===== config.mk =====
export PLATFORM = ihp-sg13g2
export DESIGN_NAME = andchain_trace_capture
export DESIGN_NICKNAME = d
export VERILOG_FILES = /design/src/rtl/andchain_trace_pkg.sv /design/src/rtl/andchain_trace_fifo.sv /design/src/rtl/andchain_trace_capture.sv
export SDC_FILE = /design/constraint.sdc
export NUM_CORES = 1
export LEC_CHECK = 0
export ABC_AREA = 1
export BUFFER_PORTS_ARGS = -buffer_cell sg13g2_buf_2
export CELL_PAD_IN_SITES_DETAIL_PLACEMENT = 1
export CELL_PAD_IN_SITES_GLOBAL_PLACEMENT = 2
export CORE_ASPECT_RATIO = 1.75
export CORE_MARGIN = 25
export CORE_UTILIZATION = 43
export CTS_BUF_LIST = sg13g2_buf_2
export DETAILED_ROUTE_END_ITERATION = 6
export GPL_TIMING_DRIVEN = 1
export PLACE_DENSITY_LB_ADDON = 0.1
export SYNTH_ARGS = -nofsm -noshare
export SYNTH_HDL_FRONTEND = slang
export SYNTH_SLANG_ARGS = --single-unit

===== constraint.sdc =====
create_clock -name clk -period 2 [get_ports clk]
set_input_delay 0.2 -clock clk [delete_from_list [all_inputs] [get_ports clk]]
set_output_delay 0.2 -clock clk [all_outputs]
set_load 0.03 [all_outputs]

===== src/rtl/andchain_trace_pkg.sv =====
// Shared types and sizing helpers for the AndChain trace capture stage.
package andchain_trace_pkg;

   typedef enum logic [1:0] {
      IDLE = 2'd0,
      ARM  = 2'd1,
      RUN  = 2'd2
   } state_e;

   localparam int DROP_W = 16;

   // Width of one change record: timestamp followed by the f/e/d lane words.
   function automatic int rec_w(input int n, input int ts_w);
      return ts_w + 3 * n;
   endfunction

endpackage


===== src/rtl/andchain_trace_fifo.sv =====
// Synchronous show-ahead FIFO for trace records. Pointers carry one extra
// wrap bit so full and empty are distinguished without a separate counter.
module andchain_trace_fifo #(
   parameter int W     = 8,
   parameter int DEPTH = 16
) (
   input  logic         clk,
   input  logic         rst_n,
   input  logic         push,
   input  logic [W-1:0] din,
   input  logic         pop,
   output logic [W-1:0] dout,
   output logic         full,
   output logic         empty
);

   localparam int AW = $clog2(DEPTH);

   logic [W-1:0] mem [DEPTH];
   logic [AW:0]  wr_ptr;
   logic [AW:0]  rd_ptr;
   logic         do_push;
   logic         do_pop;

   // Status flags and accept decisions; a pop frees the slot a same-cycle push needs.
   always_comb begin
      empty   = (wr_ptr == rd_ptr);
      full    = (wr_ptr[AW] != rd_ptr[AW]) && (wr_ptr[AW-1:0] == rd_ptr[AW-1:0]);
      do_pop  = pop && !empty;
      do_push = push && (!full || do_pop);
      dout    = empty ? '0 : mem[rd_ptr[AW-1:0]];
   end

   // Pointer update; reset discards whatever is stored.
   always_ff @(posedge clk) begin
      if (!rst_n) begin
         wr_ptr <= '0;
         rd_ptr <= '0;
      end else begin
         if (do_push) wr_ptr <= wr_ptr + 1'b1;
         if (do_pop)  rd_ptr <= rd_ptr + 1'b1;
      end
   end

   // Storage array, written only on an accepted push.
   always_ff @(posedge clk) begin
      if (do_push) mem[wr_ptr[AW-1:0]] <= din;
   end

endmodule


===== src/rtl/andchain_trace_capture.sv =====
// Samples the d/e/f lane outputs every cycle, detects changes and queues
// timestamped change records for the trace writer.
//
// state | meaning
// IDLE  | capture off, timestamp held at 0, FIFO still drains
// ARM   | single cycle; sample taken here is recorded unconditionally
// RUN   | sample recorded only when it differs from the previous one
module andchain_trace_capture
   import andchain_trace_pkg::*;
#(
   parameter int NUM_LANES = 5,
   parameter int TS_W      = 16,
   parameter int DEPTH     = 16
) (
   input  logic                        clk,
   input  logic                        rst_n,
   input  logic                        enable,
   input  logic [NUM_LANES-1:0]        d_in,
   input  logic [NUM_LANES-1:0]        e_in,
   input  logic [NUM_LANES-1:0]        f_in,
   output logic                        rec_valid,
   input  logic                        rec_ready,
   output logic [TS_W+3*NUM_LANES-1:0] rec_data,
   input  logic                        clear_ovf,
   output logic                        overflow,
   output logic [DROP_W-1:0]           drop_count
);

   localparam int SAMP_W = 3 * NUM_LANES;
   localparam int REC_W  = rec_w(NUM_LANES, TS_W);

   state_e            state_q;
   state_e            state_d;
   logic [TS_W-1:0]   ts_q;
   logic [TS_W-1:0]   ts_d;

   logic [SAMP_W-1:0] cur_q;
   logic [SAMP_W-1:0] prev_q;
   logic [TS_W-1:0]   cur_ts_q;
   logic              cur_force_q;
   logic              cur_cmp_q;

   logic              push;
   logic              pop;
   logic              full;
   logic              empty;
   logic              drop;
   logic [REC_W-1:0]  push_rec;

   // Next state and timestamp; ts stays 0 whenever IDLE is current or next.
   always_comb begin
      state_d = state_q;
      unique case (state_q)
         IDLE:    if (enable) state_d = ARM;
         ARM:     state_d = enable ? RUN : IDLE;
         RUN:     if (!enable) state_d = IDLE;
         default: state_d = IDLE;
      endcase
      if (state_q == IDLE || state_d == IDLE) ts_d = '0;
      else                                    ts_d = ts_q + TS_W'(1);
   end

   // State register.
   always_ff @(posedge clk) begin
      if (!rst_n) state_q <= IDLE;
      else        state_q <= state_d;
   end

   // Sampling stage: each sample carries the ts and capture mode of the cycle it was taken in,
   // so a record pushed after enable drops still reports its own cycle.
   always_ff @(posedge clk) begin
      if (!rst_n) begin
         ts_q        <= '0;
         cur_q       <= '0;
         prev_q      <= '0;
         cur_ts_q    <= '0;
         cur_force_q <= 1'b0;
         cur_cmp_q   <= 1'b0;
      end else begin
         ts_q        <= ts_d;
         cur_q       <= {f_in, e_in, d_in};
         prev_q      <= cur_q;
         cur_ts_q    <= ts_q;
         cur_force_q <= (state_q == ARM);
         cur_cmp_q   <= (state_q == RUN);
      end
   end

   // Record generation and drop detection.
   always_comb begin
      push      = cur_force_q || (cur_cmp_q && (cur_q != prev_q));
      push_rec  = {cur_ts_q, cur_q};
      rec_valid = !empty;
      pop       = rec_valid && rec_ready;
      drop      = push && full && !pop;
   end

   andchain_trace_fifo #(
      .W     (REC_W),
      .DEPTH (DEPTH)
   ) u_fifo (
      .clk   (clk),
      .rst_n (rst_n),
      .push  (push),
      .din   (push_rec),
      .pop   (pop),
      .dout  (rec_data),
      .full  (full),
      .empty (empty)
   );

   // Sticky overflow and saturating drop counter; a drop outranks a same-cycle clear.
   always_ff @(posedge clk) begin
      if (!rst_n) begin
         overflow   <= 1'b0;
         drop_count <= '0;
      end else if (drop) begin
         overflow <= 1'b1;
         if (clear_ovf)               drop_count <= DROP_W'(1);
         else if (drop_count != '1)   drop_count <= drop_count + DROP_W'(1);
      end else if (clear_ovf) begin
         overflow   <= 1'b0;
         drop_count <= '0;
      end
   end

endmodule


======== Word-level counts from Yosys, hierarchy flattened ========
Memories as Yosys holds them, arrays and structs flattened. A register that Yosys moved wholly into a read port is not among the register bits.
Index checks and enable logic that the tools add are counted.
storage, ports and cells
  bits in registers ....................... 93
  memory bits (writable) .................. 496
  input port bits ......................... 20
  word-level logic and storage cells ...... 58
  memories kept ........................... 1
operators by class
  add/subtract/negate cells ............... 4
  equal/unequal tests ..................... 7
  mux-type cells .......................... 15
  bitwise gates (word level) .............. 1
  reduce and logical (&&, ||, !) cells .... 19
memories
  memory      depth  bits a word  rd ports  clocked after Yosys merged registers in  wr ports  line                       RTL
  u_fifo.mem  16     31           1         1                                        1         andchain_trace_fifo.sv:19  logic [W-1:0] mem [DEPTH];
operator list
  kind                   number
  $mux 16                4
  $add 16x1->16 const B  2
  $mux 31                1
  $ne 16x16->1 const B   1
  $ne 15x15->1           1
  $add 5x1->5 const B    2
  $mux 4                 2
  $logic_and 1x1->1      7
  $mux 2                 3
  $pmux 2 s3             1
  $eq 5x5->1             1
  $eq 4x4->1             1
  $logic_not 2->1        2
  $mux 1                 4
  $reduce_bool 2->1      2
  $logic_not 1->1        3
  $logic_or 1x1->1       3
  $eq 2x1->1 const B     1
  $eq 2x2->1 const B     1
  $reduce_and 2->1       1
  $reduce_or 2->1        1
  $ne 1x1->1             1
  $not 1->1              1

======== Depth between registers and ports, before layout ========
Gate-level depths: netlist (run 1).
  depth after elaboration ................. 8
  mapped depth ............................ 16
  mapped depth without buffers ............ 16

======== Modules after synthesis ========
From an unflattened synthesis (run 1), not the netlist that was laid out.
second synthesis, totals
  cells, all modules ...................... 3754
  area, all modules ....................... 56144.8 sq um
by module, submodules not included
  module                  instances  cells an instance  area each (sq um)
  andchain_trace_fifo     1          3382               49656.5
  andchain_trace_capture  1          372                6488.3

======== Least setup slack after synthesis (run 1) ========
OpenSTA, ideal clock, no wires.
  path kind ............................... reg-to-reg
  start ................................... register drop_count[0]
  end ..................................... register drop_count[10]
  arrival time ............................ 1667 ps
  slack ................................... 205 ps
  cell stages (with the launch flop) ...... 15
  period minus slack after synthesis ...... 1795 ps
  cell sequence ........................... dfrbpq_1 buf_16 nand2_2 nor3_2 nand4_1 buf_4 nor3_2 nand4_1 nor3_2 nand3_1 nand2_2 buf_8 buf_16 nand2_2 a21oi_2
between the ends
  longest elaborated chain between the ends .. 4
ends and longest elaborated chain
  what                      line                           RTL
  start: declaration        andchain_trace_capture.sv:26   output logic [DROP_W-1:0] drop_count
  start signal: assignment  andchain_trace_capture.sv:120  else if (drop_count != '1) drop_count <= drop_count + DROP_W'(1);
  $add 16x1->16             andchain_trace_capture.sv:120
  $mux 16                   andchain_trace_capture.sv:120
  $mux 16                   andchain_trace_capture.sv:119  if (clear_ovf) drop_count <= DROP_W'(1);
  $mux 16                   andchain_trace_capture.sv:117  end else if (drop) begin
Several ways; a longest one is shown, not always the timed one. The select of a mux whose other input is x is not followed.
A chain may end at the register's enable or synchronous reset.

==> results.json, run 1 <==
{
  "result_of_the_run": "complete, but fails checks",
  "grt_max_degree": 17,
  "number_of_i_o_pins": 69,
  "detailroute.via_count": 24010,
  "route.final.wire_length_mm": 123.8,
  "htreeDepth": 5,
  "crit_required_ns": 1.80,
  "yosys_warnings": 1,
  "area_delta_synth_final_pct": 25.40,
  "totalPowerFinal_w": 0.02272,
  "die_height_um": 498.1,
  "rsz0062_at_grt": "yes",
  "rows": 118,
  "final_hold_viol_count": 0,
  "switching_share_pct": 17.69,
  "timing.critical_path.slowest_cell_delay_ns": 0.25,
  "clock_transition_at_the_registers_of_the_reported_paths_ns": 0.06,
  "final_net_count": 4080,
  "cts-buffers-inserted": 177,
  "clk-insertion-delay-late_ns": 0.68,
  "synthesis.area_per_instance_um2": 16.54,
  "initial_antenna_violation_count": 1,
  "die_x_extent_um": 306.1,
  "via_count_of_the_first_global_routing_pass": 24650,
  "synth.yosys.seq_area_share_pct": 58.88,
  "reported_max_cap_violation_count": 0,
  "synth_comb_area_leader": "compound AO/OA/AOI/OAI gates",
  "worstSetupPathDepth": 9,
  "worst_slew_margin_rel_pct": 87.08,
  "p_switching_w": 0.004019,
  "post_synth_inst_count": 2983,
  "drcViolationCount": 0,
  "dr.pass1.iters": 5,
  "clock-skew-final_ns": 0.04519,
  "floorplan.initialDensity_pct": 43.31,
  "vdd_drop_max_mv": 7.517,
  "critical_path_peak_fanout": 8,
  "max_slew.worst_pin.slew_ns": 0.3241,
  "post_route_cells_drive_above_1_share_pct": 16.40,
  "startpoint_type": "flop",
  "final_antenna_net_count": 0,
  "internal_power_w": 0.01869,
  "final-max-slew-violation-count": 0,
  "floorplan.die_area_um2": 152400,
  "overflow": 0,
  "yosysUniqueCellTypes": 30,
  "tritoncts_num_sinks": 593,
  "n_antenna_cell": 0,
  "drt-wirelength-per-cell_um": 30.08,
  "synth_compound_area_share_pct": 18.25,
  "grt_pass1_wl_mm": 183.3,
  "synth_simple_gate_area_share_pct": 16.16,
  "post-route-worst-setup-slack_ns": -0.1741,
  "cts_tree": "done",
  "worst-path-buf-inv": 5,
  "critical_path.top_delay_family": "buffers and inverters",
  "hold_slack_ns": 0.1381,
  "standby_leakage_power_nw": 3174,
  "part_of_the_total_power_dissipated_in_the_clock_network_pct": 21.5,
  "hold-path-cell-count": 4,
  "buffer_ports.inserted": 68,
  "rr_worst_depth": 12,
  "clock_tree.buffer_depth": 4,
  "synth-seq-cells": 593,
  "gp_congestion": 0.4885,
  "endpoint_kind": "output pin",
  "setup_violations": 30,
  "cp_slowest_cell": "sg13g2_dfrbpq_2",
  "number_of_well_taps": 0,
  "post_synthesis_share_of_cell_area_spent_on_xor_and_xnor_gates_pct": 0.6179,
  "synthMuxAreaShare_pct": 0,
  "globalRouteTotalUtil_pct": 10.37,
  "period_needed_ns": 2.174,
  "ctsRootBufferMaster": "sg13g2_buf_2",
  "timing.final.crit_share_pct": 108.7,
  "detailedRoute.firstIterationViolations": 1284,
  "power_frac_seq_pct": 71.4,
  "placeableCoreArea_um2": 113900,
  "syn_area_um2": 49340,
  "critical_path.cell_chain": "inv_4 -> buf_8 -> buf_4 -> buf_4 -> a21oi_1 -> a221oi_1 -> nor3_2 -> nor3_2 -> buf_8",
  "worstHoldPathType": "primary input to flop",
  "worstSetupPathType": "flop to output pin",
  "dp.final_hpwl_mm": 92.99,
  "arrival_ns": 1.97,
  "max_freq_mhz": 460.0,
  "failed_checks": "fanout limit, setup timing",
  "route.detailed.vias_per_inst": 5.834,
  "power.density_nw_per_um2": 367.2,
  "power.share.combinational_pct": 7.1,
  "max_fanout_violation_count": 1
}
==> cells by family (layout without fill, tap and decap cells) <==
| kind of cell | Yosys count | after routing |
|---|---|---|
| AOI/OAI and AO/OA | 914 | 914 |
| buffers and inverters | 410 | 950 |
| xor gates and xnor gates | 21 | 21 |
| and+or+nand+nor | 1044 | 1044 |
| DFF | 593 | 593 |
| other | 1 | 593 |
==> flip-flops by register name (all words and copies together) (netlist names), named ones only <==
signal         count
u_fifo.mem       496
cur_ts_q          16
drop_count        16
ts_q              16
cur_q             15
prev_q            15
u_fifo.rd_ptr      5
u_fifo.wr_ptr      5
state_q            2
cur_cmp_q          1
cur_force_q        1
overflow           1
==> through the flow <==
step	instances	worst slack, ns	TNS [ns]	area (um2)	utilization (%)
global placement	3820	0.01903	0	56140	49.29
floorplan	3575	0.2054	0	53630	-
detailed placement	3821	-0.05620	-0.6984	56150	49.30
finish	4115	-0.1741	-3.015	61870	54.32
CTS	4082	-0.2273	-5.659	60130	52.79
global route	4115	-0.4176	-11.26	61870	54.32
==> cells in the final DEF, fill, tap and decap left out, types with 10 or more instances in the layout <==
cell / instances
sg13g2_nor3_2: 70
sg13g2_buf_8: 122
sg13g2_a21oi_1: 276
sg13g2_nor2_1: 73
sg13g2_a221oi_1: 118
sg13g2_xnor2_1: 15
sg13g2_dlygate4sd3_1: 33
sg13g2_inv_1: 175
sg13g2_nand2_1: 778
sg13g2_a21oi_2: 29
sg13g2_nand2_2: 32
sg13g2_o21ai_1: 485
sg13g2_tiehi: 593
sg13g2_inv_2: 10
sg13g2_buf_16: 18
sg13g2_buf_1: 221
sg13g2_buf_2: 314
sg13g2_buf_4: 55
sg13g2_dfrbpq_1: 584
sg13g2_nor3_1: 49
==> cell usage after synthesis <==
library cell     count  area share [%]
sg13g2_xor2_1        6            0.18
sg13g2_nand2_1     796              12
sg13g2_buf_8         2           0.096
sg13g2_o21ai_1     485             8.9
sg13g2_xnor2_1      15            0.44
sg13g2_inv_1       129             1.4
sg13g2_nand2b_1      2           0.037
sg13g2_nor2b_2       6            0.15
sg13g2_dfrbpq_1    593              59
sg13g2_nand3_1       9            0.17
sg13g2_nor3_2        3           0.099
sg13g2_buf_1       229             3.4
sg13g2_a221oi_1    118             3.5
sg13g2_tiehi         1           0.015
sg13g2_buf_2        36            0.66
sg13g2_nand2_2      14            0.31
sg13g2_and3_1        1           0.026
sg13g2_and2_1        3           0.055
sg13g2_a21oi_2      10            0.29
sg13g2_nand4_1       4           0.088
sg13g2_buf_16        2            0.18
sg13g2_a21o_1        2           0.051
sg13g2_nand3b_1      3           0.077
sg13g2_a21oi_1     295             5.4
sg13g2_nor3_1      116             2.1
sg13g2_nor2_1       79             1.2
sg13g2_a22oi_1       4           0.088
sg13g2_buf_4        11            0.32
sg13g2_inv_2         1           0.015
sg13g2_nor2b_1       8            0.15
==> worst reg2reg max path, stage delays in order, from the launching register on <==
cell and delay, ns:
sg13g2_dfrbpq_1 0.26, sg13g2_nand2_2 0.12, sg13g2_nor3_2 0.22, sg13g2_nand4_1 0.24, sg13g2_nor3_2 0.21, sg13g2_nand4_1 0.16, sg13g2_buf_4 0.12, sg13g2_nor3_2 0.08
sg13g2_nand3_1 0.10, sg13g2_nand2_2 0.08, sg13g2_buf_8 0.11, sg13g2_nand2_2 0.05, sg13g2_a21oi_2 0.07
==> routing by layer <==
| layer | GRT usage, % | routed length [um] | vias up |
|---|---|---|---|
| Metal1 | - | - | 12110 |
| Metal2 | 27.81 | 71460 | 11340 |
| Metal3 | 14.41 | 47420 | 541 |
| Metal4 | 0.6249 | 4875 | 9 |
| Metal5 | 0 | 32 | - |
==> final timing paths <==
check,start,endpoint,slack [ns]
setup / recovery,flop,rec_data[11],-0.17
hold reg to reg,ts_q[2],cur_ts_q[2],0.27
setup reg to reg,drop_count[1],drop_count[9],0.06
hold / removal,d_in[1],cur_q[1],0.14
==> timing repair <==
action,CTS,global route
pin swaps,62,99
hold endpoints to repair,54,13
setup buffers,9,21
gates resized for setup,297,192
endpoints found under the setup margin,70,262
hold buffers,20,13
==> area by class of cell <==
| type | count | area, um2 |
|---|---|---|
| clock buffer | 177 | 1606 |
| clock inverter | 57 | 321.1 |
| fill | 7637 | 52030 |
| inverter | 130 | 725.8 |
| multi-input combinational | 1979 | 17970 |
| sequential | 593 | 29070 |
| tie | 593 | 4304 |
| timing repair buffer | 586 | 7878 |
==> power by group through the flow <==
| stage | Clock [W] | Sequential [W] | Combinational [W] |
|---|---|---|---|
| 5_1_grt | 0.00548 | 0.0162 | 0.00175 |
| 2_1_floorplan | 0 | 0.0165 | 0.000693 |
| 6_report | 0.00489 | 0.0162 | 0.00161 |
| 3_5_place_dp | 0 | 0.0165 | 0.00111 |
| 3_3_place_gp | 0 | 0.0165 | 0.00110 |
| 4_1_cts | 0.00490 | 0.0162 | 0.00138 |
No activity file was read; power rests on OpenSTA's default activity.
==> inputs of run 2 (changes only) <==
--- a/config.mk
+++ b/config.mk
@@ -7,15 +7,17 @@
 export LEC_CHECK = 0
 export ABC_AREA = 1
 export BUFFER_PORTS_ARGS = -buffer_cell sg13g2_buf_2
+export CAP_MARGIN = 20
 export CELL_PAD_IN_SITES_DETAIL_PLACEMENT = 1
 export CELL_PAD_IN_SITES_GLOBAL_PLACEMENT = 2
 export CORE_ASPECT_RATIO = 1.75
 export CORE_MARGIN = 25
-export CORE_UTILIZATION = 43
+export CORE_UTILIZATION = 42
 export CTS_BUF_LIST = sg13g2_buf_2
 export DETAILED_ROUTE_END_ITERATION = 6
 export GPL_TIMING_DRIVEN = 1
 export PLACE_DENSITY_LB_ADDON = 0.1
 export SYNTH_ARGS = -nofsm -noshare
 export SYNTH_HDL_FRONTEND = slang
+export SYNTH_HIERARCHICAL = 1
 export SYNTH_SLANG_ARGS = --single-unit
==> results.json, run 2 <==
{
  "internal_power_w": 0.01835,
  "floorplan.die_area_um2": 174200,
  "final_design_area_no_fill_um2": 67390,
  "failed_checks": "fanout limit, setup timing",
  "yosys-top-cells-count": "sg13g2_nand2_1, sg13g2_dfrbpq_1, sg13g2_inv_1",
  "placeableCoreArea_um2": 132300,
  "top_layer": "Metal4",
  "route.final.wire_length_mm": 148.3,
  "critical_path_peak_fanout": 8,
  "synth.yosys.seq_area_share_pct": 51.74,
  "endpoint_kind": "output pin",
  "synth_top_area_share_pct": 51.74,
  "overflow": 0,
  "die_height_um": 533.7,
  "rows": 127,
  "post_synth_inst_count": 3754,
  "p_switching_w": 0.003868,
  "max_fanout_violation_count": 1,
  "clock-skew-final_ns": 0.05848,
  "detailed_place.area_um2": 61040,
  "final-max-slew-violation-count": 0,
  "layout.cells.most_common_list": "sg13g2_nand2_1, sg13g2_tiehi, sg13g2_dfrbpq_1",
  "clk-insertion-delay-late_ns": 0.75,
  "detailroute.via_count": 26640,
  "reported_max_cap_violation_count": 0,
  "dr.pass1.iters": 5,
  "crit_required_ns": 1.80,
  "final_net_count": 4882,
  "post_synthesis_share_of_cell_area_spent_on_xor_and_xnor_gates_pct": 0.6722,
  "power.density_nw_per_um2": 329.7,
  "area_leader_netlist": "sg13g2_dfrbpq_1",
  "power_frac_seq_pct": 72.5,
  "finalCoreUtilization_pct": 50.95,
  "period_needed_ns": 2.259,
  "result_of_the_run": "complete, but fails checks",
  "tns_ns": -5.069,
  "synth_simple_gate_area_share_pct": 26.08,
  "tritoncts_num_sinks": 593,
  "via_count_of_the_first_global_routing_pass": 26950,
  "post-route-worst-setup-slack_ns": -0.2592,
  "worstSetupPathType": "flop to output pin",
  "setup_violations": 31,
  "metal2Wirelength_mm": 88.92,
  "synth_comb_area_leader": "simple AND/OR/NAND/NOR gates",
  "grt_pass1_wl_mm": 214.7,
  "preCtsSetupSlack_ns": -0.1963,
  "fillers": 9413,
  "drt-wirelength-per-cell_um": 30.05,
  "buffer_ports.inserted": 68,
  "metal4_wl_mm": 5.421,
  "max_slew.worst_pin.slew_ns": 0.3644,
  "htreeDepth": 5,
  "number_of_well_taps": 0,
  "totalPowerFinal_w": 0.02222,
  "synthMostInstantiatedCell": "sg13g2_nand2_1",
  "timing.final.crit_share_pct": 113.0,
  "r2r_setup_slack_ns": 0.14,
  "final_hold_viol_count": 0,
  "synth-main-ff-cell": "sg13g2_dfrbpq_1",
  "number_of_i_o_pins": 69,
  "power.share.combinational_pct": 3.7,
  "arrival_ns": 2.06,
  "detailedRoute.firstIterationViolations": 1399,
  "post_route_cells_drive_above_1_share_pct": 14.05,
  "synth_compound_area_share_pct": 9.045,
  "max_freq_mhz": 442.6,
  "ctsRootBufferMaster": "sg13g2_buf_2",
  "yosys-top-cells-area": "sg13g2_dfrbpq_1, sg13g2_nand2_1, sg13g2_o21ai_1",
  "startpoint_type": "flop",
  "worstHoldPathType": "primary input to flop",
  "syn_area_um2": 56140,
  "worst_slew_margin_rel_pct": 85.47,
  "multi_input_comb_area_um2": 20330,
  "synthesis.area_per_instance_um2": 14.96,
  "globalRouteTotalUtil_pct": 10.91,
  "yosys_warnings": 4,
  "clock_transition_at_the_registers_of_the_reported_paths_ns": 0.06,
  "largest_register_ff_count": 496,
  "initial_antenna_violation_count": 1,
  "grt_max_degree": 17,
  "rsz0062_at_grt": "yes",
  "clock_tree.buffer_depth": 4,
  "cts-buffers-inserted": 184,
  "seq_area_um2": 29070,
  "standby_leakage_power_nw": 3932,
  "route.detailed.vias_per_inst": 5.398,
  "synthMuxAreaShare_pct": 0,
  "synth-seq-cells": 593,
  "dp.final_hpwl_mm": 110.8,
  "yosysUniqueCellTypes": 30,
  "mostFrequentLayoutCell": "sg13g2_nand2_1",
  "part_of_the_total_power_dissipated_in_the_clock_network_pct": 23.7,
  "area_delta_synth_final_pct": 20.04,
  "switching_share_pct": 17.41,
  "final_antenna_net_count": 0,
  "vdd_drop_max_mv": 12.18,
  "metal3WireLength_mm": 53.94,
  "floorplan.initialDensity_pct": 42.45,
  "cts_tree": "done",
  "gp_congestion": 0.4813,
  "die_x_extent_um": 326.4,
  "drcViolationCount": 0
}
-- run 2: path summary, 6_finish.rpt --
| kind | start | depth (start not counted) | to |
|---|---|---|---|
| setup / recovery | flop | 10 | rec_data[13] |
| hold / removal | rst_n | 5 | cur_ts_q[14] |
| setup reg to reg | cur_q[9] | 16 | u_fifo/mem[6][3] |
| hold reg to reg | ts_q[11] | 2 | cur_ts_q[11] |
-- run 2: cell type report --
cell class,count,share of cell area [%]
flip-flops and latches,593,43.13
inverters,362,2.959
clock inverters,66,0.5573
repair buffers,655,14.21
clock buffers,191,2.571
multi-input cells,2473,30.17
tie cells,593,6.386
diodes,2,0.01615
-- run 2: power by group through the flow --
stage | clock, W | sequential (W) | combinational (W)
2_1_floorplan | 0 | 0.0164 | 0.000463
3_3_place_gp | 0 | 0.0164 | 0.000673
3_5_place_dp | 0 | 0.0164 | 0.000678
4_1_cts | 0.00526 | 0.0161 | 0.000782
5_1_grt | 0.00587 | 0.0161 | 0.000923
6_report | 0.00527 | 0.0161 | 0.000829
-- run 2: repair_timing --
item / 4_1_cts / 5_1_grt
endpoints found under the hold margin: 57 / 1
setup buffers: 24 / 27
gates resized for setup: 349 / 121
setup endpoints to repair: 99 / 415
pin swaps: 103 / 87
hold buffers: 37 / 1
-- run 2: cells by family (layout without fill, tap and decap cells) --
kind of cell / count (synthesis) / after routing
other: 2 / 595
AO/OA/AOI/OAI: 554 / 554
buffers and inverters: 686 / 1274
XOR/XNOR: 26 / 26
AND/OR/NAND/NOR: 1893 / 1893
flip-flops: 593 / 593
-- run 2: through the flow --
stage / hold slack, ns / std cells
6_report: 0.2379 / 4935
5_1_grt: 0.1035 / 4933
4_1_cts: 0.02195 / 4911
3_5_place_dp: 0.2712 / 4597
3_3_place_gp: 0.2658 / 4594
2_1_floorplan: 0.2548 / 4345
-- run 2: critical path, stage by stage (launching register included) --
cell and delay (ns):
sg13g2_dfrbpq_2 0.28, sg13g2_buf_16 0.13, sg13g2_buf_16 0.09, sg13g2_buf_1 0.07
sg13g2_a21oi_2 0.06, sg13g2_o21ai_1 0.13, sg13g2_nand3_1 0.15, sg13g2_nand3_1 0.08
sg13g2_buf_2 0.10, sg13g2_and3_2 0.15, sg13g2_buf_8 0.09
-- run 2: routing by layer --
metal / vias up / global-route usage, %
Metal1: 13840 / -
Metal2: 12300 / 30.41
Metal3: 503 / 14.43
Metal4: 0 / 0.4151
Metal5: - / 0
==> inputs of run 3 (changes only) <==
--- a/config.mk
+++ b/config.mk
@@ -17,6 +17,7 @@
 export DETAILED_ROUTE_END_ITERATION = 6
 export GPL_TIMING_DRIVEN = 1
 export PLACE_DENSITY_LB_ADDON = 0.1
+export RECOVER_POWER = 50
 export SYNTH_ARGS = -nofsm -noshare
 export SYNTH_HDL_FRONTEND = slang
 export SYNTH_HIERARCHICAL = 1
==> results.json, run 3 (synthesis results as in run 2) <==
{
  "result_of_the_run": "complete, but fails checks",
  "failed_checks": "fanout limit, setup timing",
  "area_delta_synth_final_pct": 19.57,
  "worstSetupPathType": "flop to output pin",
  "cts-buffers-inserted": 184,
  "detailed_place.area_um2": 61040,
  "p_switching_w": 0.003873,
  "finish.cell_count_without_fillers": 4936,
  "numPlacedInstances": 4597,
  "tritoncts_num_sinks": 593,
  "period_needed_ns": 2.260,
  "finalCoreUtilization_pct": 50.76,
  "initial_antenna_violation_count": 1,
  "timing.final.crit_share_pct": 113.0,
  "final_net_count": 4882,
  "post-route-worst-setup-slack_ns": -0.2604,
  "largest_register_ff_count": 496,
  "route.detailed.vias_per_inst": 5.396,
  "critical_path_peak_fanout": 8,
  "switching_share_pct": 17.43,
  "max_fanout_violation_count": 1,
  "reported_max_cap_violation_count": 0,
  "setup_violations": 102,
  "power.density_nw_per_um2": 331.0,
  "gr-usage-metal4_pct": 0.4151,
  "detailedRoute.firstIterationViolations": 1356,
  "route.final.wire_length_mm": 148.2,
  "via_count_of_the_first_global_routing_pass": 26950,
  "layout.cells.most_common_list": "sg13g2_nand2_1, sg13g2_tiehi, sg13g2_dfrbpq_1",
  "ctsRootBufferMaster": "sg13g2_buf_2",
  "crit-reg2reg-launch": "u_fifo/rd_ptr[3]",
  "clock-skew-final_ns": 0.06518,
  "clock_tree.buffer_depth": 4,
  "clk-insertion-delay-late_ns": 0.75,
  "part_of_the_total_power_dissipated_in_the_clock_network_pct": 23.8,
  "htreeDepth": 5,
  "r2r_setup_slack_ns": -0.12,
  "standby_leakage_power_nw": 3940,
  "gp_congestion": 0.4813,
  "groute.layer.metal3.usage_pct": 14.43,
  "final_hold_viol_count": 0,
  "number_of_i_o_pins": 69,
  "internal_power_w": 0.01834,
  "die_x_extent_um": 326.4,
  "drcViolationCount": 0,
  "dr.pass1.iters": 5,
  "detailroute.via_count": 26640,
  "mostFrequentLayoutCell": "sg13g2_nand2_1",
  "overflow": 0,
  "crit_required_ns": 1.80,
  "grt.metal2_usage_pct": 30.41,
  "dp.final_hpwl_mm": 110.8,
  "die_height_um": 533.7,
  "vdd_drop_max_mv": 12.18,
  "cts_tree": "done",
  "globalRouteTotalUtil_pct": 10.91,
  "endpoint_kind": "output pin",
  "drt-wirelength-per-cell_um": 30.03,
  "final_antenna_net_count": 0,
  "grt_pass1_wl_mm": 214.7,
  "max_freq_mhz": 442.4,
  "floorplan.die_area_um2": 174200,
  "worst_slew_margin_rel_pct": 85.42,
  "power_frac_seq_pct": 72.5,
  "final-max-slew-violation-count": 0,
  "clock_transition_at_the_registers_of_the_reported_paths_ns": 0.06,
  "final_design_area_no_fill_um2": 67130,
  "post_route_cells_drive_above_1_share_pct": 13.22,
  "max_slew.worst_pin.slew_ns": 0.3656,
  "rows": 127,
  "power.share.combinational_pct": 3.7,
  "totalPowerFinal_w": 0.02222,
  "placeableCoreArea_um2": 132300,
  "number_of_well_taps": 0,
  "worstHoldStart": "rst_n",
  "grt_max_degree": 17,
  "floorplan.initialDensity_pct": 42.45,
  "worstHoldPathType": "primary input to flop",
  "arrival_ns": 2.06,
  "buffer_ports.inserted": 68,
  "rsz0062_at_grt": "yes",
  "grt_most_used_layer": "Metal2",
  "startpoint_type": "flop"
}
## run 3: cell count changes in the layout (fill, tap and decap cells not counted), sizes merged
| cell | change |
|---|---|
| antennanp | +1 |
## run 3: worst max-delay path: stages, from the launching register on
cell	delay, ns
sg13g2_dfrbpq_2	0.28
sg13g2_buf_16	0.13
sg13g2_buf_16	0.09
sg13g2_buf_1	0.07
sg13g2_a21oi_2	0.06
sg13g2_o21ai_1	0.12
sg13g2_nand3_1	0.15
sg13g2_nand3_1	0.08
sg13g2_buf_2	0.10
sg13g2_and3_2	0.15
sg13g2_buf_8	0.09
## run 3: layout make-up
cell class	count	area (um2)
clock inverter	66	375.6
multi-input combinational	2473	20280
timing repair buffer	655	9360
antenna	3	16.33
clock buffer	191	1733
fill	9441	65130
tie	593	4304
inverter	362	1992
sequential	593	29070
## run 3: final timing paths
check | endpoint | cells past startpoint
worst max register to register | u_fifo/mem[14][4] | 17
worst max-delay path | rec_data[13] | 10
worst min-delay path | cur_ts_q[14] | 5
worst min register to register | cur_ts_q[6] | 2
## run 3: what timing repair did
action,4_1_cts,5_1_grt
setup endpoints to repair,99,415
hold buffers,37,1
gates cloned,0,0
endpoints found under the hold margin,57,1
setup buffers,24,27
gates resized for setup,349,121
pin swaps,103,87
## run 3: layer usage
layer / part of all wire, % / wire (um) / vias up
Metal1: - / - / 13840
Metal2: 60 / 88590 / 12310
Metal3: 36 / 54010 / 491
Metal4: 3.8 / 5633 / 0
Metal5: 0 / 0 / -
## run 3: through the flow
stage | worst slack, ns | TNS (ns) | hold WS [ns]
global route | -0.5403 | -76.60 | 0.1035
detailed placement | -0.1963 | -7.117 | 0.2712
floorplan | 0.3755 | 0 | 0.2548
finish | -0.2604 | -8.111 | 0.2371
CTS | -0.3316 | -9.205 | 0.02195
global placement | -0.1792 | -4.316 | 0.2658
## run 3: power groups by stage
stage          Clock [W]  Sequential [W]  Combinational (W)
2_1_floorplan          0          0.0164           0.000463
3_3_place_gp           0          0.0164           0.000673
3_5_place_dp           0          0.0164           0.000678
6_report         0.00528          0.0161           0.000823
5_1_grt          0.00587          0.0161           0.000919
4_1_cts          0.00526          0.0161           0.000782
